$ cat src/rtl/bus_pkg.sv
// Shared bus widths and the outstanding-response bookkeeping entry.
package bus_pkg;

    localparam int unsigned BusAddrW = 32;
    localparam int unsigned BusDataW = 32;
    localparam int unsigned BusBeW   = 4;

    // Index fields are sized for up to 256 hosts/devices.
    localparam int unsigned RspIdxW  = 8;

    typedef struct packed {
        logic [RspIdxW-1:0] host;
        logic [RspIdxW-1:0] dev;
        logic               err;
    } rsp_entry_t;

    // Index width for n items, never narrower than one bit.
    function automatic int unsigned idx_width(int unsigned n);
        return (n > 1) ? $clog2(n) : 1;
    endfunction

endpackage

$ cat src/rtl/bus_outstanding_fifo.sv
// Synchronous FIFO of outstanding responses: who asked, which device answers.
module bus_outstanding_fifo
    import bus_pkg::*;
#(
    parameter int unsigned Depth = 2
) (
    input  logic       clk_i,
    input  logic       rst_ni,
    input  logic       push,
    input  rsp_entry_t push_entry,
    input  logic       pop,
    output logic       full,
    output logic       empty,
    output rsp_entry_t head
);

    localparam int unsigned PtrW = idx_width(Depth);
    localparam int unsigned CntW = $clog2(Depth + 1);

    rsp_entry_t      mem [Depth];
    logic [PtrW-1:0] wr_ptr;
    logic [PtrW-1:0] rd_ptr;
    logic [CntW-1:0] count;
    logic            do_push;
    logic            do_pop;

    assign full    = (count == CntW'(Depth));
    assign empty   = (count == '0);
    assign do_push = push & ~full;
    assign do_pop  = pop & ~empty;
    assign head    = mem[rd_ptr];

    function automatic logic [PtrW-1:0] wrap_inc(input logic [PtrW-1:0] p);
        return (p == PtrW'(Depth - 1)) ? '0 : p + PtrW'(1);
    endfunction

    // Pointer and occupancy tracking.
    always_ff @(posedge clk_i or negedge rst_ni) begin
        if (!rst_ni) begin
            wr_ptr <= '0;
            rd_ptr <= '0;
            count  <= '0;
        end else begin
            if (do_push) wr_ptr <= wrap_inc(wr_ptr);
            if (do_pop)  rd_ptr <= wrap_inc(rd_ptr);
            count <= count + CntW'(do_push) - CntW'(do_pop);
        end
    end

    // Entry storage; contents are only meaningful while counted.
    always_ff @(posedge clk_i) begin
        if (do_push) mem[wr_ptr] <= push_entry;
    end

endmodule

$ cat src/rtl/bus_xbar_rr.sv
// N-host to M-device req/gnt/rvalid interconnect: round-robin arbitration,
// base/mask decode with decode-error responses, in-order response routing.
module bus_xbar_rr
    import bus_pkg::*;
#(
    parameter int unsigned                NrHosts        = 2,
    parameter int unsigned                NrDevices      = 2,
    parameter int unsigned                MaxOutstanding = 2,
    parameter logic [NrDevices*32-1:0]    DevBase        = {32'h0001_0000, 32'h0000_0000},
    parameter logic [NrDevices*32-1:0]    DevMask        = {32'h0000_0FFF, 32'h0000_FFFF}
) (
    input  logic                          clk_i,
    input  logic                          rst_ni,
    input  logic [NrHosts-1:0]            host_req_i,
    output logic [NrHosts-1:0]            host_gnt_o,
    input  logic [NrHosts*BusAddrW-1:0]   host_addr_i,
    input  logic [NrHosts-1:0]            host_we_i,
    input  logic [NrHosts*BusBeW-1:0]     host_be_i,
    input  logic [NrHosts*BusDataW-1:0]   host_wdata_i,
    output logic [NrHosts-1:0]            host_rvalid_o,
    output logic [NrHosts*BusDataW-1:0]   host_rdata_o,
    output logic [NrHosts-1:0]            host_err_o,
    output logic [NrDevices-1:0]          device_req_o,
    output logic [BusAddrW-1:0]           device_addr_o,
    output logic                          device_we_o,
    output logic [BusBeW-1:0]             device_be_o,
    output logic [BusDataW-1:0]           device_wdata_o,
    input  logic [NrDevices-1:0]          device_gnt_i,
    input  logic [NrDevices-1:0]          device_rvalid_i,
    input  logic [NrDevices*BusDataW-1:0] device_rdata_i,
    input  logic [NrDevices-1:0]          device_err_i
);

    localparam int unsigned HostIdxW = idx_width(NrHosts);
    localparam int unsigned DevIdxW  = idx_width(NrDevices);

    logic [HostIdxW-1:0] ptr;
    logic [HostIdxW-1:0] winner;
    logic                any_req;
    logic [BusAddrW-1:0] win_addr;
    logic                win_we;
    logic [BusBeW-1:0]   win_be;
    logic [BusDataW-1:0] win_wdata;
    logic                dec_hit;
    logic [DevIdxW-1:0]  dec_dev;
    logic                handshake;
    rsp_entry_t          push_entry;
    logic                fifo_full;
    logic                fifo_empty;
    logic                fifo_pop;
    rsp_entry_t          fifo_head;
    logic                rsp_valid;
    logic                rsp_err;
    logic [BusDataW-1:0] rsp_data;
    logic [NrDevices-1:0] accept_mask;
    logic                stray_rvalid;

    // Round-robin pick: first requester at or after ptr, wrapping.
    always_comb begin
        winner  = '0;
        any_req = 1'b0;
        for (int unsigned i = 0; i < NrHosts; i++) begin
            if (!any_req && host_req_i[(32'(ptr) + i) % NrHosts]) begin
                any_req = 1'b1;
                winner  = HostIdxW'((32'(ptr) + i) % NrHosts);
            end
        end
    end

    // Select the winning host's request payload.
    always_comb begin
        win_addr  = '0;
        win_we    = 1'b0;
        win_be    = '0;
        win_wdata = '0;
        for (int unsigned h = 0; h < NrHosts; h++) begin
            if (HostIdxW'(h) == winner) begin
                win_addr  = host_addr_i[h*BusAddrW +: BusAddrW];
                win_we    = host_we_i[h];
                win_be    = host_be_i[h*BusBeW +: BusBeW];
                win_wdata = host_wdata_i[h*BusDataW +: BusDataW];
            end
        end
    end

    // Address decode; the lowest-indexed matching device wins.
    always_comb begin
        dec_hit = 1'b0;
        dec_dev = '0;
        for (int unsigned d = 0; d < NrDevices; d++) begin
            if (!dec_hit &&
                ((win_addr & ~DevMask[d*BusAddrW +: BusAddrW]) == DevBase[d*BusAddrW +: BusAddrW])) begin
                dec_hit = 1'b1;
                dec_dev = DevIdxW'(d);
            end
        end
    end

    // Issue to the decoded device, or self-grant on a decode error.
    always_comb begin
        device_req_o   = '0;
        device_addr_o  = '0;
        device_we_o    = 1'b0;
        device_be_o    = '0;
        device_wdata_o = '0;
        host_gnt_o     = '0;
        handshake      = 1'b0;
        push_entry     = '0;
        if (rst_ni && any_req && !fifo_full) begin
            if (dec_hit) begin
                for (int unsigned d = 0; d < NrDevices; d++) begin
                    if (DevIdxW'(d) == dec_dev) begin
                        device_req_o[d] = 1'b1;
                        handshake       = device_gnt_i[d];
                    end
                end
                device_addr_o  = win_addr;
                device_we_o    = win_we;
                device_be_o    = win_be;
                device_wdata_o = win_wdata;
            end else begin
                handshake = 1'b1;
            end
            for (int unsigned h = 0; h < NrHosts; h++) begin
                if (HostIdxW'(h) == winner) host_gnt_o[h] = handshake;
            end
            push_entry.host = RspIdxW'(winner);
            push_entry.dev  = dec_hit ? RspIdxW'(dec_dev) : '0;
            push_entry.err  = ~dec_hit;
        end
    end

    // Priority moves past the winner only once its request is accepted.
    always_ff @(posedge clk_i or negedge rst_ni) begin
        if (!rst_ni) begin
            ptr <= '0;
        end else if (handshake) begin
            ptr <= (winner == HostIdxW'(NrHosts - 1)) ? '0 : winner + HostIdxW'(1);
        end
    end

    bus_outstanding_fifo #(
        .Depth (MaxOutstanding)
    ) u_outstanding (
        .clk_i      (clk_i),
        .rst_ni     (rst_ni),
        .push       (handshake),
        .push_entry (push_entry),
        .pop        (fifo_pop),
        .full       (fifo_full),
        .empty      (fifo_empty),
        .head       (fifo_head)
    );

    // Head-of-line response: decode errors retire at once, others wait for their device.
    always_comb begin
        rsp_valid   = 1'b0;
        rsp_err     = 1'b0;
        rsp_data    = '0;
        accept_mask = '0;
        if (!fifo_empty) begin
            if (fifo_head.err) begin
                rsp_valid = 1'b1;
                rsp_err   = 1'b1;
            end else begin
                for (int unsigned d = 0; d < NrDevices; d++) begin
                    if (RspIdxW'(d) == fifo_head.dev) begin
                        accept_mask[d] = 1'b1;
                        if (device_rvalid_i[d]) begin
                            rsp_valid = 1'b1;
                            rsp_err   = device_err_i[d];
                            rsp_data  = device_err_i[d] ? '0 : device_rdata_i[d*BusDataW +: BusDataW];
                        end
                    end
                end
            end
        end
    end

    assign fifo_pop = rsp_valid;

    // Route the retiring response to the host that issued it.
    always_comb begin
        host_rvalid_o = '0;
        host_err_o    = '0;
        host_rdata_o  = '0;
        for (int unsigned h = 0; h < NrHosts; h++) begin
            if (rsp_valid && (RspIdxW'(h) == fifo_head.host)) begin
                host_rvalid_o[h]                     = 1'b1;
                host_err_o[h]                        = rsp_err;
                host_rdata_o[h*BusDataW +: BusDataW] = rsp_data;
            end
        end
    end

    assign stray_rvalid = |(device_rvalid_i & ~accept_mask);

    // A device answering out of turn has its response dropped.
    ignored_rvalid_a: assert property (@(posedge clk_i) disable iff (!rst_ni) !stray_rvalid)
        else $warning("bus_xbar_rr: device rvalid dropped, not owed by the head outstanding entry");

endmodule
$ cat config.mk
export PLATFORM = ihp-sg13g2
export DESIGN_NAME = bus_xbar_rr
export DESIGN_NICKNAME = d
export VERILOG_FILES = /design/src/rtl/bus_pkg.sv /design/src/rtl/bus_outstanding_fifo.sv /design/src/rtl/bus_xbar_rr.sv
export SDC_FILE = /design/constraint.sdc
export NUM_CORES = 1
export LEC_CHECK = 0
export BUFFER_PORTS_ARGS = -buffer_cell sg13g2_buf_2
export CORE_MARGIN = 20
export CORE_UTILIZATION = 38
export DETAILED_ROUTE_END_ITERATION = 7
export PLACE_DENSITY = 0.95
export RECOVER_POWER = 100
export SETUP_SLACK_MARGIN = 0.3
export SKIP_LAST_GASP = 1
export SLEW_MARGIN = 20
export SYNTH_ARGS = -nofsm -noshare
export SYNTH_HDL_FRONTEND = slang
export SYNTH_SLANG_ARGS = --single-unit
$ cat constraint.sdc
create_clock -name clk_i -period 1.5 [get_ports clk_i]
set_input_delay 0.075 -clock clk_i [delete_from_list [all_inputs] [get_ports clk_i]]
set_output_delay 0.075 -clock clk_i [all_outputs]
set_load 0.01 [all_outputs]
## Word level (Yosys, flattened, before mapping)

Memories as Yosys holds them, arrays and structs flattened.
Index checks and enable logic that the tools add are counted.

| cells by class | value |
|---|---|
| bitwise gates (word level) | 5 |
| $lt $le $gt $ge | 2 |
| add/sub/neg operators | 6 |
| reduce and logical (&&, ||, !) cells | 13 |
| multiplexer cells | 66 |
| equal/unequal tests | 4 |

Operators by type and width:

| cell | count |
|---|---|
| two-way mux 32 bit | 16 |
| two-way mux 1 bit | 43 |
| zero test 32 bit | 1 |
| equality test 20 x 5 -> 1 bit, second input constant | 1 |
| equality test 1 x 8 -> 1 bit, first input constant | 2 |
| zero test 8 bit | 2 |
| two-way mux 4 bit | 3 |
| two-way mux 10 bit | 1 |
| logical AND 1 bit | 6 |
| two-way mux 2 bit | 3 |
| adder 1 bit, second input constant | 4 |
| less-than comparator 1 x 2 -> 1 bit, second input constant | 2 |
| zero test 1 bit | 3 |
| NOT 1 bit | 3 |
| adder 2 x 1 -> 2 bit | 1 |
| bitwise AND 1 bit | 2 |
| equality test 2 bit, second input constant | 1 |
| zero test 2 bit | 1 |
| subtractor 2 x 1 -> 2 bit | 1 |

| storage, ports and cells | value |
|---|---|
| memories kept | 1 |
| output and inout port bits | 141 |
| word-level logic and storage cells | 101 |
| input port bits | 212 |
| bits in registers | 5 |
| bits in writable memories | 20 |

Memories:

| name | depth | bits a word | read ports | clocked after Yosys merged registers in | write ports | line | RTL |
|---|---|---|---|---|---|---|---|
| u_outstanding.mem | 2 | 10 | 1 | 0 | 1 | bus_outstanding_fifo.sv:20 | `rsp_entry_t mem [Depth];` |

## Depth between registers and ports, before layout

Gate-level depths: netlist (run 1).

| depth | value |
|---|---|
| word-level depth | 18 |
| gate-level depth with buffers | 9 |

## By module

A second synthesis (run 1) with hierarchy kept.

| second synthesis, totals | value |
|---|---|
| cell total of the unflattened synthesis | 449 |
| area, all modules | 6877.1 um2 |

By module, submodules not included:

| module | cells an instance | area an instance (um2) | times used |
|---|---|---|---|
| bus_xbar_rr | 334 | 3819.8 | 1 |
| bus_outstanding_fifo | 115 | 3057.3 | 1 |

## Least setup slack after synthesis (run 1)

No wires, ideal clock.

| timing | value |
|---|---|
| kind | reg-to-output |
| from | register u_outstanding.rd_ptr |
| to | output host_rdata_o[10] |
| arrival | 1.122 ns |
| slack | 0.303 ns |
| cell stages (with the launch flop) | 9 |
| data required time | 1.425 ns |
| cells stage by stage | dfrbpq_1 > mux2_1 > mux2_1 > nor2_2 > nor2_1 > nand2b_1 > buf_2 > buf_4 > nor2_1 |

| between the ends | value |
|---|---|
| longest elaborated chain between the ends | 9 |
| elaborated cells on any way between the ends | 16 |
| classes of those cells | eq/ne (1); mux (11); reduce/logical (3); memory (1) |

Ends and longest elaborated chain:

| what | line | RTL |
|---|---|---|
| start: declaration | bus_outstanding_fifo.sv:22 | `logic [PtrW-1:0] rd_ptr;` |
| start signal: assignment | bus_outstanding_fifo.sv:45 | `if (do_pop) rd_ptr <= wrap_inc(rd_ptr);` |
| memory read (2 x 10 bit) * | -- |  |
| zero test 8 bit | bus_xbar_rr.sv:167 | `if (RspIdxW'(d) == fifo_head.dev) begin` |
| two-way mux 1 bit | bus_xbar_rr.sv:167 |  |
| two-way mux 1 bit | bus_xbar_rr.sv:169 | `if (device_rvalid_i[d]) begin` |
| two-way mux 1 bit | bus_xbar_rr.sv:167 |  |
| two-way mux 1 bit | bus_xbar_rr.sv:162 | `if (fifo_head.err) begin` |
| two-way mux 1 bit | bus_xbar_rr.sv:161 | `if (!fifo_empty) begin` |
| logical AND 1 bit | bus_xbar_rr.sv:188 | `if (rsp_valid && (RspIdxW'(h) == fifo_head.host)) begin` |
| two-way mux 32 bit * | bus_xbar_rr.sv:188 |  |
| end: declaration | bus_xbar_rr.sv:21 | `output logic [NrHosts*BusDataW-1:0] host_rdata_o,` |

Every way passes the cells marked *; elsewhere a longest branch is shown, timed or not.

## Worst setup path after layout (run 1)

| timing | value |
|---|---|
| from | register u_outstanding.rd_ptr |
| to | output host_rdata_o[57] |

The elaborated chain is that of the path after synthesis.

==> Flow_metrics.wiki, run 1 <==
{| class="wikitable"
! Metric !! Value
|-
| CTS sink count || 11
|-
| Worst supply voltage drop on vdd || 7.267 mV
|-
| Hold-fix buffers at CTS || 0
|-
| Number of core rows || 29
|-
| Initial antenna violation count || 0
|-
| Shortest period the worst path allows || 1.480 ns
|-
| Starting density of the core || 39.53%
|-
| Signal arrival time at the worst endpoint || 1.41 ns
|-
| Most numerous cell types in the synthesized netlist || sg13g2_nand2_1 (110), sg13g2_nor2_1 (79), sg13g2_a21oi_2 (50)
|-
| Metal2 wire length || 12510 um
|-
| Final weighted congestion in routability-driven placement || 0.6604
|-
| Top cells by area, synth || sg13g2_nand2_1 (16%), sg13g2_a21oi_2 (15%), sg13g2_nor2_1 (12%)
|-
| Synthesis-to-layout area growth || 98.85%
|-
| First-pass GRT wire length || 35840 um
|-
| Average size of a mapped cell || 10.89 sq um
|-
| Yosys cell types || 33
|-
| Vias post-DR || 5011
|-
| Antenna fix cells || 0
|-
| RSZ-0062 raised after global routing || yes
|-
| Data required time of the critical path || 1.42 ns
|-
| Total chip power || 1.957 mW
|-
| Number of primary I/O pins || 353
|-
| Via count of the first global-routing pass || 4587
|-
| Placeable core region || 12370 sq um
|-
| Highest routing layer actually used || Metal5
|-
| Clock tree buffer depth || 2
|-
| Kind of start point of the critical path || flop
|-
| Post-synth top area cell || sg13g2_nand2_1
|-
| Worst-path fanout max || 6
|-
| Worst reg2reg setup slack || 0.14 ns
|-
| Fin. max-slew vios || 0
|-
| Largest net degree at the start of global routing || 9
|-
| GR Overflow Total || 0
|-
| Combined global-route utilization of all metal layers || 13.76%
|-
| Number of levels the H-tree was split into || 1
|-
| DR iter-0 viols || 535
|-
| Hold/Removal Path Class || in2async
|-
| Clk Latency, worst-skew pair || 0.17 ns
|-
| Post-route fraction of the period consumed by the critical path || 98.68%
|-
| Length of routed Metal3 wiring || 12750 um
|-
| Total Nets Final || 1084
|-
| Startpoint of the worst register-to-register path || u_outstanding.count[1]
|-
| Number of max-fanout violations in the final report || 0
|-
| Flip-flop and latch count after synthesis || 11
|-
| Cell with the biggest individual delay on the critical path || sg13g2_dfrbpq_2
|-
| Largest delay share family, worst path || simple AND/OR/NAND/NOR gates
|-
| Reg-to-reg critical path endpoint || u_outstanding.mem[0][0]
|-
| Number of buffers inserted during clock tree synthesis || 3
|-
| Number of warnings issued by yosys || 1
|-
| Proportion of synthesized chip area in sequential cells || 11.03%
|-
| Transition time at the pin with the least slew margin || 0.2188 ns
|-
| Static Leakage || 284.9 nW
|-
| Buffer cell driving the clock tree root || sg13g2_buf_4
|-
| Detailed-router iteration count before antenna repair || 5
|-
| Power density of the placed cells || 201.3 nW/um^2
|-
| FMAX || 675.6 MHz
|-
| CP max stage delay || 0.19 ns
|-
| Die Span X || 153.4 um
|-
| Post-synthesis instance total || 449
|-
| Avg WL per Cell || 31.91 um
|-
| Most frequently used cell type in the post-synthesis netlist || sg13g2_nand2_1
|-
| Layout cell share with drive strength beyond 1 || 64.29%
|-
| Max_slew headroom || 91.27%
|-
| Worst setup margin || 0.01982 ns
|-
| Metal4 wire len || 2468 um
|-
| Die area || 23540 sq um
|-
| Vias per Instance || 5.753
|-
| Element type at the critical path end || output pin
|-
| Number of maximum-capacitance violations || 0
|-
| Cell Chain, Critical Path || mux2_1 > buf_2 > and2_2 > buf_8 > buf_8 > a22oi_1 > nand2b_2 > nor2_2 > buf_2
|-
| Post-DP HPWL || 20220 um
|-
| Antenna Violating Nets Remaining || 0
|-
| Worst reg-to-reg path cell count || 8
|-
| Run status || complete, no violations
|-
| Share of the synthesized area in the top cell type || 16.34%
|-
| Hold Violations, Final || 0
|-
| Number of buffers and inverters on the critical path || 4
|-
| Category of the most critical setup path || reg2out
|-
| Main synth FF type || sg13g2_dfrbpq_1
|-
| Vertical die dimension || 153.4 um
|-
| Pre-CTS WS || 0.03299 ns
|-
| Clock tree from TritonCTS || built
|-
| Wirelength, routed || 27790 um
|-
| CTS clk-pin slew, worst paths || 0.04 ns
|-
| Input/output buffers || 337
|-
| Remaining routing DRC violations || 0
|-
| Mapped Area || 4888 sq um
|-
| Layout Skew || 0.004504 ns
|-
| Final count of negative-setup-slack endpoints || 0
|-
| Num tapcells || 0
|}
==> worst max path at each step <==
stage                  endpoint                  from  depth (start not counted)
6_report       host_rdata_o[57]  u_outstanding.rd_ptr                          9
5_1_grt        host_rdata_o[57]  u_outstanding.rd_ptr                          9
4_1_cts        host_rdata_o[34]  u_outstanding.rd_ptr                          9
3_5_place_dp   device_addr_o[2]       host_addr_i[18]                         10
3_3_place_gp   device_addr_o[2]       host_addr_i[19]                         10
2_1_floorplan  host_rdata_o[10]  u_outstanding.rd_ptr                          8
==> placed cells by master (no fill, tap or decap), drive strengths merged <==
master	synthesis	final
tielo	1	15
or2	4	4
nor4	9	9
a221oi	1	1
buf	55	457
dfrbpq	11	11
mux2	13	13
o21ai	2	2
tiehi	1	6
nor2	82	82
a22oi	33	33
inv	6	7
nand4	2	2
nand2b	38	38
nand2	110	110
xnor2	1	1
nand3	3	3
and2	3	3
or3	1	1
a21oi	61	61
xor2	2	2
nor2b	3	3
nor3	6	6
and4	1	1
==> worst register-to-register path: stages (launching register included) <==
cell,delay [ns]
sg13g2_dfrbpq_1,0.22
sg13g2_nand2b_1,0.10
sg13g2_nand3_1,0.16
sg13g2_buf_1,0.11
sg13g2_nor3_1,0.11
sg13g2_a221oi_1,0.12
sg13g2_buf_4,0.13
sg13g2_nor2_2,0.11
sg13g2_mux2_1,0.19
==> power by group <==
group | internal, mW | switching, mW
registers | 0.467 | 0.0266
logic | 0.737 | 0.591
clock network | 0.0754 | 0.0596
total | 1.28 | 0.678
==> registers in the layout, summed over array words and instances, names as in the netlist <==
signal                count
u_outstanding.mem         6
u_outstanding.wr_ptr      1
u_outstanding.count       2
ptr                       1
u_outstanding.rd_ptr      1
==> what timing repair did <==
action                                  4_1_cts  5_1_grt
endpoints found under the setup margin      131      136
pin swaps                                    51       48
resized for setup                            87      123
setup buffers                                36       16
==> stage by stage <==
| stage | TNS, ns | hold slack [ns] | instance area [sq um] | instances | utilization (%) |
|---|---|---|---|---|---|
| floorplan | 0 | 0.1720 | 5026 | 468 | - |
| global placement | 0 | 0.2916 | 8011 | 815 | 64.78 |
| detailed placement | 0 | 0.2961 | 8011 | 815 | 64.78 |
| CTS | 0 | 0.1289 | 8947 | 855 | 72.36 |
| global route | -0.2553 | 0.2126 | 9720 | 871 | 78.61 |
| finish | 0 | 0.2050 | 9720 | 871 | 78.61 |
==> routing by layer <==
layer | global-route usage, % | up-vias
Metal3 | 22.45 | 398
Metal1 | - | 2311
Metal5 | 0 | -
Metal4 | 1.282 | 12
Metal2 | 32.64 | 2290
==> logic make-up after synthesis <==
group                  synth area share [%]
multiplexers                          4.827
AND/OR/NAND/NOR                       43.48
other                                0.2970
flip-flops                            11.03
XOR/XNOR                             0.8911
AO/OA/AOI/OAI                         24.89
buffers and inverters                 14.59
==> layout make-up <==
type / instances / area, sq um
Inverter: 6 / 58.06
Clock buffer: 3 / 43.55
Fill cell: 460 / 2645
Sequential cell: 11 / 542.5
Clock inverter: 1 / 5.443
Timing Repair Buffer: 454 / 4852
Tie cell: 21 / 152.4
Multi-Input combinational cell: 375 / 4066
Power figures use the tool's default switching activity.
==> inputs of run 2 (changes only) <==
ABC_AREA = 1   (was not set)
CORE_UTILIZATION = 39   (was 38)
==> Flow_metrics.wiki, run 2 <==
{| class="wikitable"
! Metric !! Value
|-
| Commonest cells after routing, fill and taps aside || sg13g2_buf_2 (346), sg13g2_nand2_1 (141), sg13g2_buf_1 (75)
|-
| Hold-fix buffers at CTS || 0
|-
| Placed cell count || 916
|-
| Number of levels the H-tree was split into || 1
|-
| Share of the synthesized area in the top cell type || 28.13%
|-
| Register bank with the most flops || u_outstanding.mem
|-
| Hold Violations, Final || 0
|-
| Category of the most critical setup path || reg2out
|-
| First-pass GRT wire length || 36790 um
|-
| Proportion of synthesized chip area in sequential cells || 10.44%
|-
| Failing checks || setup timing
|-
| Cell Chain, Critical Path || inv_4 > nand2_2 > nand2_2 > buf_1 > nand2_2 > nand2_2 > nand3_1 > nor2b_2 > and2_2 > nand2_2 > inv_2 > nor2_2 > buf_8 > buf_16 > nor2_2 > buf_2
|-
| GR Overflow Total || 0
|-
| Wirelength, routed || 29770 um
|-
| Power density of the placed cells || 304.1 nW/um^2
|-
| Number of buffers inserted during clock tree synthesis || 3
|-
| Vias post-DR || 5537
|-
| DR iter-0 viols || 594
|-
| CP max stage delay || 0.20 ns
|-
| Mapped Area || 5160 sq um
|-
| Main synth FF type || sg13g2_dfrbpq_1
|-
| Die Span X || 155.0 um
|-
| Worst supply voltage drop on vdd || 8.404 mV
|-
| Vias per Instance || 5.616
|-
| Total negative slack for setup checks || -9.657 ns
|-
| Layout Skew || 0.001851 ns
|-
| Initial antenna violation count || 0
|-
| CTS clk-pin slew, worst paths || 0.04 ns
|-
| Layout cell share with drive strength beyond 1 || 59.74%
|-
| Avg WL per Cell || 30.19 um
|-
| Flip-flop count of the largest register, all copies and words added || 6
|-
| Largest net degree at the start of global routing || 9
|-
| Total Nets Final || 1199
|-
| Die area || 24030 sq um
|-
| Number of warnings issued by yosys || 1
|-
| Most numerous cell types in the synthesized netlist || sg13g2_nand2_1 (200), sg13g2_nor2_1 (88), sg13g2_inv_1 (51)
|-
| Final count of negative-setup-slack endpoints || 87
|-
| Element type at the critical path end || output pin
|-
| Transition time at the pin with the least slew margin || 0.2551 ns
|-
| Flip-flop and latch count after synthesis || 11
|-
| Buffer cell driving the clock tree root || sg13g2_buf_4
|-
| Hold/Removal Path Class || in2async
|-
| Number of primary I/O pins || 353
|-
| Most common cell after layout, fill and taps aside || sg13g2_buf_2
|-
| Post-DP HPWL || 21490 um
|-
| Final weighted congestion in routability-driven placement || 0.6927
|-
| Clock tree buffer depth || 2
|-
| RSZ-0062 raised after global routing || yes
|-
| Shortest period the worst path allows || 1.693 ns
|-
| Synthesis-to-layout area growth || 96.38%
|-
| Static Leakage || 263.5 nW
|-
| Post-route fraction of the period consumed by the critical path || 112.8%
|-
| Fin. max-slew vios || 0
|-
| Yosys cell types || 30
|-
| Antenna fix cells || 0
|-
| Data required time of the critical path || 1.42 ns
|-
| Remaining routing DRC violations || 0
|-
| Top cell by count, worst path || sg13g2_nand2_2
|-
| Post-synthesis instance total || 553
|-
| Detailed-router iteration count before antenna repair || 4
|-
| Number of standard cells in the final layout excluding fillers || 986
|-
| Cell with the biggest individual delay on the critical path || sg13g2_dfrbpq_2
|-
| Metal4 wire len || 3269 um
|-
| Registers with the most flip-flops || u_outstanding.mem (6), u_outstanding.count (2)
|-
| Number of maximum-capacitance violations || 0
|-
| Top cells by area, synth || sg13g2_nand2_1 (28%), sg13g2_a21oi_2 (13%), sg13g2_nor2_1 (12%)
|-
| Signal arrival time at the worst endpoint || 1.62 ns
|-
| Via count of the first global-routing pass || 4686
|-
| Num tapcells || 0
|-
| Metal2 wire length || 14370 um
|-
| Length of routed Metal3 wiring || 12030 um
|-
| Vertical die dimension || 155.0 um
|-
| Worst hold margin || 0.1876 ns
|-
| Clock tree from TritonCTS || built
|-
| Worst setup margin || -0.1926 ns
|-
| Input/output buffers || 337
|-
| Kind of start point of the critical path || flop
|-
| Starting density of the core || 41.03%
|-
| Post-synth top area cell || sg13g2_nand2_1
|-
| Clk Latency, worst-skew pair || 0.17 ns
|-
| Worst-path fanout max || 8
|-
| Run status || finished, violations left
|-
| FMAX || 590.8 MHz
|-
| CTS sink count || 11
|-
| Max_slew headroom || 89.83%
|-
| Number of core rows || 29
|-
| Placeable core region || 12580 sq um
|-
| Antenna Violating Nets Remaining || 0
|-
| Average size of a mapped cell || 9.331 sq um
|-
| Combined global-route utilization of all metal layers || 13.93%
|-
| Total chip power || 3.081 mW
|-
| Most frequently used cell type in the post-synthesis netlist || sg13g2_nand2_1
|-
| Number of max-fanout violations in the final report || 0
|}
run 2: changes by cell type in the layout (fill, tap and decap cells not counted), moves of 25 or more:
cell,before,now
sg13g2_o21ai_1,2,36
sg13g2_nand2_2,3,73
sg13g2_nor2_1,12,37
sg13g2_nand2_1,107,141
sg13g2_a22oi_1,33,1
sg13g2_inv_1,5,48
run 2: where the power goes:
group	internal, mW	switching (mW)
Combinational	1.02	1.29
Sequential	0.558	0.0618
Clock	0.0756	0.0681
Total	1.66	1.42
run 2: path summary, 6_finish.rpt:
kind / from / endpoint / cells after the start / slack (ns)
min in group clk_i: u_outstanding.mem[0][9] / u_outstanding.mem[0][9] / 2 / 0.31
max: ptr / device_addr_o[12] / 16 / -0.19
min: rst_ni / u_outstanding.rd_ptr / 1 / 0.19
max reg2reg: ptr / u_outstanding.mem[0][1] / 16 / -0.01
min reg2reg: u_outstanding.mem[0][9] / u_outstanding.mem[0][9] / 2 / 0.31
max in group asynchronous: rst_ni / u_outstanding.count[1] / 1 / 1.29
run 2: through the flow:
stage                     area, sq um  worst slack [ns]  util [%]
final                           10130           -0.1926     80.58
after global placement           8281           0.05272     65.85
after global routing            10130           -0.2950     80.58
after floorplan                  5309            0.3049         -
after detailed placement         8281          -0.02518     65.85
after CTS                        9155          -0.05676     72.80
run 2: cell families (layout without fill, tap and decap cells):
kind of cell / count (synthesis) / count (layout) / share of synthesized area [%]
XOR/XNOR: 2 / 2 / 0.5626
AO/OA/AOI/OAI: 89 / 89 / 20.64
AND/OR/NAND/NOR: 341 / 341 / 51.16
flip-flops: 11 / 11 / 10.44
buffers and inverters: 108 / 522 / 16.91
other: 2 / 21 / 0.2813
run 2: area by class of cell:
class	count	area (sq um)
multi-input cells	432	4166
flip-flops and latches	11	542.5
repair buffers	462	4888
clock inverters	1	5.443
clock buffers	3	43.55
tie cells	21	152.4
fillers	509	2442
inverters	56	335.7
run 2: per-layer routing:
layer / global-route usage, % / up-vias / part of all wire [%]
Metal5: 0 / - / 0.32
Metal3: 20.60 / 481 / 40
Metal1: - / 2531 / -
Metal2: 35.76 / 2514 / 48
Metal4: 1.407 / 11 / 11
run 2: repair_timing:
| action | in CTS | in global routing |
|---|---|---|
| resized for setup | 85 | 141 |
| setup buffers | 41 | 25 |
| cloned | 0 | 0 |
| pin swaps | 20 | 74 |
| endpoints found under the setup margin | 135 | 136 |
| endpoints found under the hold margin | 0 | 0 |
run 2: worst max-delay path, delay by kind of cell (launching register included):
family | cells | cell delay [ns]
DFF | 1 | 0.20
and+or+nand+nor | 10 | 0.74
buffers and inverters | 6 | 0.50
==> inputs of run 3 (changes only) <==
SETUP_SLACK_MARGIN = not set   (was 0.3)
==> Flow_metrics.wiki, run 3 (synthesis results as in run 2) <==
{| class="wikitable"
! Metric !! Value
|-
| Worst supply voltage drop on vdd || 11.64 mV
|-
| Clock tree from TritonCTS || built
|-
| GR Util Metal3 || 21.63%
|-
| Antenna Violating Nets Remaining || 0
|-
| Hold Violations, Final || 0
|-
| Most common cell after layout, fill and taps aside || sg13g2_buf_2
|-
| Hold-fix buffers at CTS || 0
|-
| Worst setup margin || -0.1311 ns
|-
| Commonest cells after routing, fill and taps aside || sg13g2_buf_2 (349), sg13g2_nand2_1 (196), sg13g2_nor2_1 (84)
|-
| Vertical die dimension || 155.0 um
|-
| Post-DP HPWL || 22160 um
|-
| Post-route fraction of the period consumed by the critical path || 108.7%
|-
| FMAX || 613.1 MHz
|-
| Critical Path Start || ptr
|-
| Number of core rows || 29
|-
| Input/output buffers || 337
|-
| Failing checks || setup timing
|-
| Category of the most critical setup path || reg2out
|-
| Num tapcells || 0
|-
| Summed area of non-filler cells in the final layout || 9096 sq um
|-
| Synthesis-to-layout area growth || 76.27%
|-
| Element type at the critical path end || output pin
|-
| Number of levels the H-tree was split into || 1
|-
| Fin. max-slew vios || 0
|-
| Detailed-router iteration count before antenna repair || 4
|-
| Worst reg-to-reg path cell count || 14
|-
| Clk Latency, worst-skew pair || 0.17 ns
|-
| Global routing Metal4 resource utilization || 0.4817%
|-
| Initial antenna violation count || 0
|-
| Startpoint of the worst register-to-register path || ptr
|-
| Transition time at the pin with the least slew margin || 0.2010 ns
|-
| Worst-path fanout max || 8
|-
| Via count of the first global-routing pass || 4643
|-
| Pre-CTS WS || -0.005646 ns
|-
| Clock tree buffer depth || 2
|-
| GRT Max-Usage Layer || Metal2
|-
| DR iter-0 viols || 344
|-
| Vias per Instance || 5.295
|-
| Antenna fix cells || 0
|-
| Largest net degree at the start of global routing || 9
|-
| Kind of start point of the critical path || flop
|-
| Flip-flop count of the largest register, all copies and words added || 6
|-
| Reg-to-reg critical path endpoint || u_outstanding.mem[0][0]
|-
| Total negative slack for setup checks || -5.042 ns
|-
| Die area || 24030 sq um
|-
| Total Nets Final || 1168
|-
| Avg WL per Cell || 27.09 um
|-
| Register bank with the most flops || u_outstanding.mem
|-
| Power density of the placed cells || 260.6 nW/um^2
|-
| CTS clk-pin slew, worst paths || 0.04 ns
|-
| Metal2 track utilization from global routing || 34.12%
|-
| Number of maximum-capacitance violations || 0
|-
| Starting density of the core || 41.03%
|-
| Buffer cell driving the clock tree root || sg13g2_buf_4
|-
| RSZ-0062 raised after global routing || yes
|-
| Combined global-route utilization of all metal layers || 13.67%
|-
| CTS sink count || 11
|-
| Registers with the most flip-flops || u_outstanding.mem (6), u_outstanding.count (2)
|-
| Max_slew headroom || 91.98%
|-
| Number of primary I/O pins || 353
|-
| Remaining routing DRC violations || 0
|-
| Run status || finished, violations left
|-
| Data required time of the critical path || 1.42 ns
|-
| Signal arrival time at the worst endpoint || 1.56 ns
|-
| Static Leakage || 294.7 nW
|-
| Worst reg2reg setup slack || 0.11 ns
|-
| End point of the critical path || device_wdata_o[17]
|-
| Wirelength, routed || 25870 um
|-
| Vias post-DR || 5057
|-
| Die Span X || 155.0 um
|-
| GR Overflow Total || 0
|-
| Layout Skew || 0.003623 ns
|-
| Layout cell share with drive strength beyond 1 || 49.63%
|-
| Number of max-fanout violations in the final report || 0
|-
| Hold/Removal Path Class || in2async
|-
| First-pass GRT wire length || 36030 um
|-
| Number of buffers inserted during clock tree synthesis || 3
|-
| Shortest period the worst path allows || 1.631 ns
|-
| Final weighted congestion in routability-driven placement || 0.7405
|-
| Area after DPL || 8341 sq um
|-
| Final count of negative-setup-slack endpoints || 59
|-
| Placeable core region || 12580 sq um
|}
run 3: worst min-delay path by stage:
stage,from,to,slack [ns]
after floorplan,rst_ni,ptr,0.17
after global placement,u_outstanding.mem[1][9],u_outstanding.mem[1][9],0.28
after detailed placement,u_outstanding.mem[1][9],u_outstanding.mem[1][9],0.28
after CTS,rst_ni,ptr,0.13
after global routing,rst_ni,ptr,0.21
final,rst_ni,ptr,0.20
run 3: critical path, stage by stage (launching register included):
cell	delay [ns]
sg13g2_dfrbpq_2	0.20
sg13g2_inv_4	0.03
sg13g2_nand2_2	0.04
sg13g2_nand2_2	0.14
sg13g2_nand2_2	0.07
sg13g2_nand2_2	0.08
sg13g2_nor2_2	0.06
sg13g2_nor2b_2	0.12
sg13g2_and2_2	0.12
sg13g2_nand2_2	0.05
sg13g2_inv_2	0.04
sg13g2_nor2_2	0.07
sg13g2_buf_8	0.12
sg13g2_buf_16	0.08
sg13g2_a21oi_2	0.07
sg13g2_buf_2	0.11
run 3: repair_timing:
item | CTS | global route
resized for setup | 33 | 39
cloned | 0 | 0
pin swaps | 5 | 12
setup endpoints to repair | 116 | 128
setup buffers | 24 | 13
run 3: per-stage QoR:
step	cells	utilization (%)	total power, mW	hold slack [ns]
CTS	947	70.47	2.228	0.1257
global placement	920	66.33	1.993	0.2800
floorplan	572	-	1.524	0.1720
finish	955	72.33	2.370	0.1996
detailed placement	920	66.33	2.026	0.2844
global route	955	72.33	2.523	0.2090
run 3: report_power, final:
part	internal (mW)	switching (mW)
Clock	0.0754	0.0597
Combinational	0.674	0.947
Sequential	0.558	0.0550
Total	1.31	1.06
run 3: layout make-up:
type	instances	area (sq um)
clock buffer	3	43.55
clock inverter	1	5.443
sequential	11	542.5
multi-input combinational	432	3794
fill	633	3480
tie	21	152.4
inverter	56	326.6
timing repair buffer	431	4231
run 3: per-layer routing:
metal   wire, um  vias to the layer above
Metal5         0                        -
Metal4      1915                        0
Metal3     11900                      281
Metal2     12060                     2312
Metal1         -                     2464
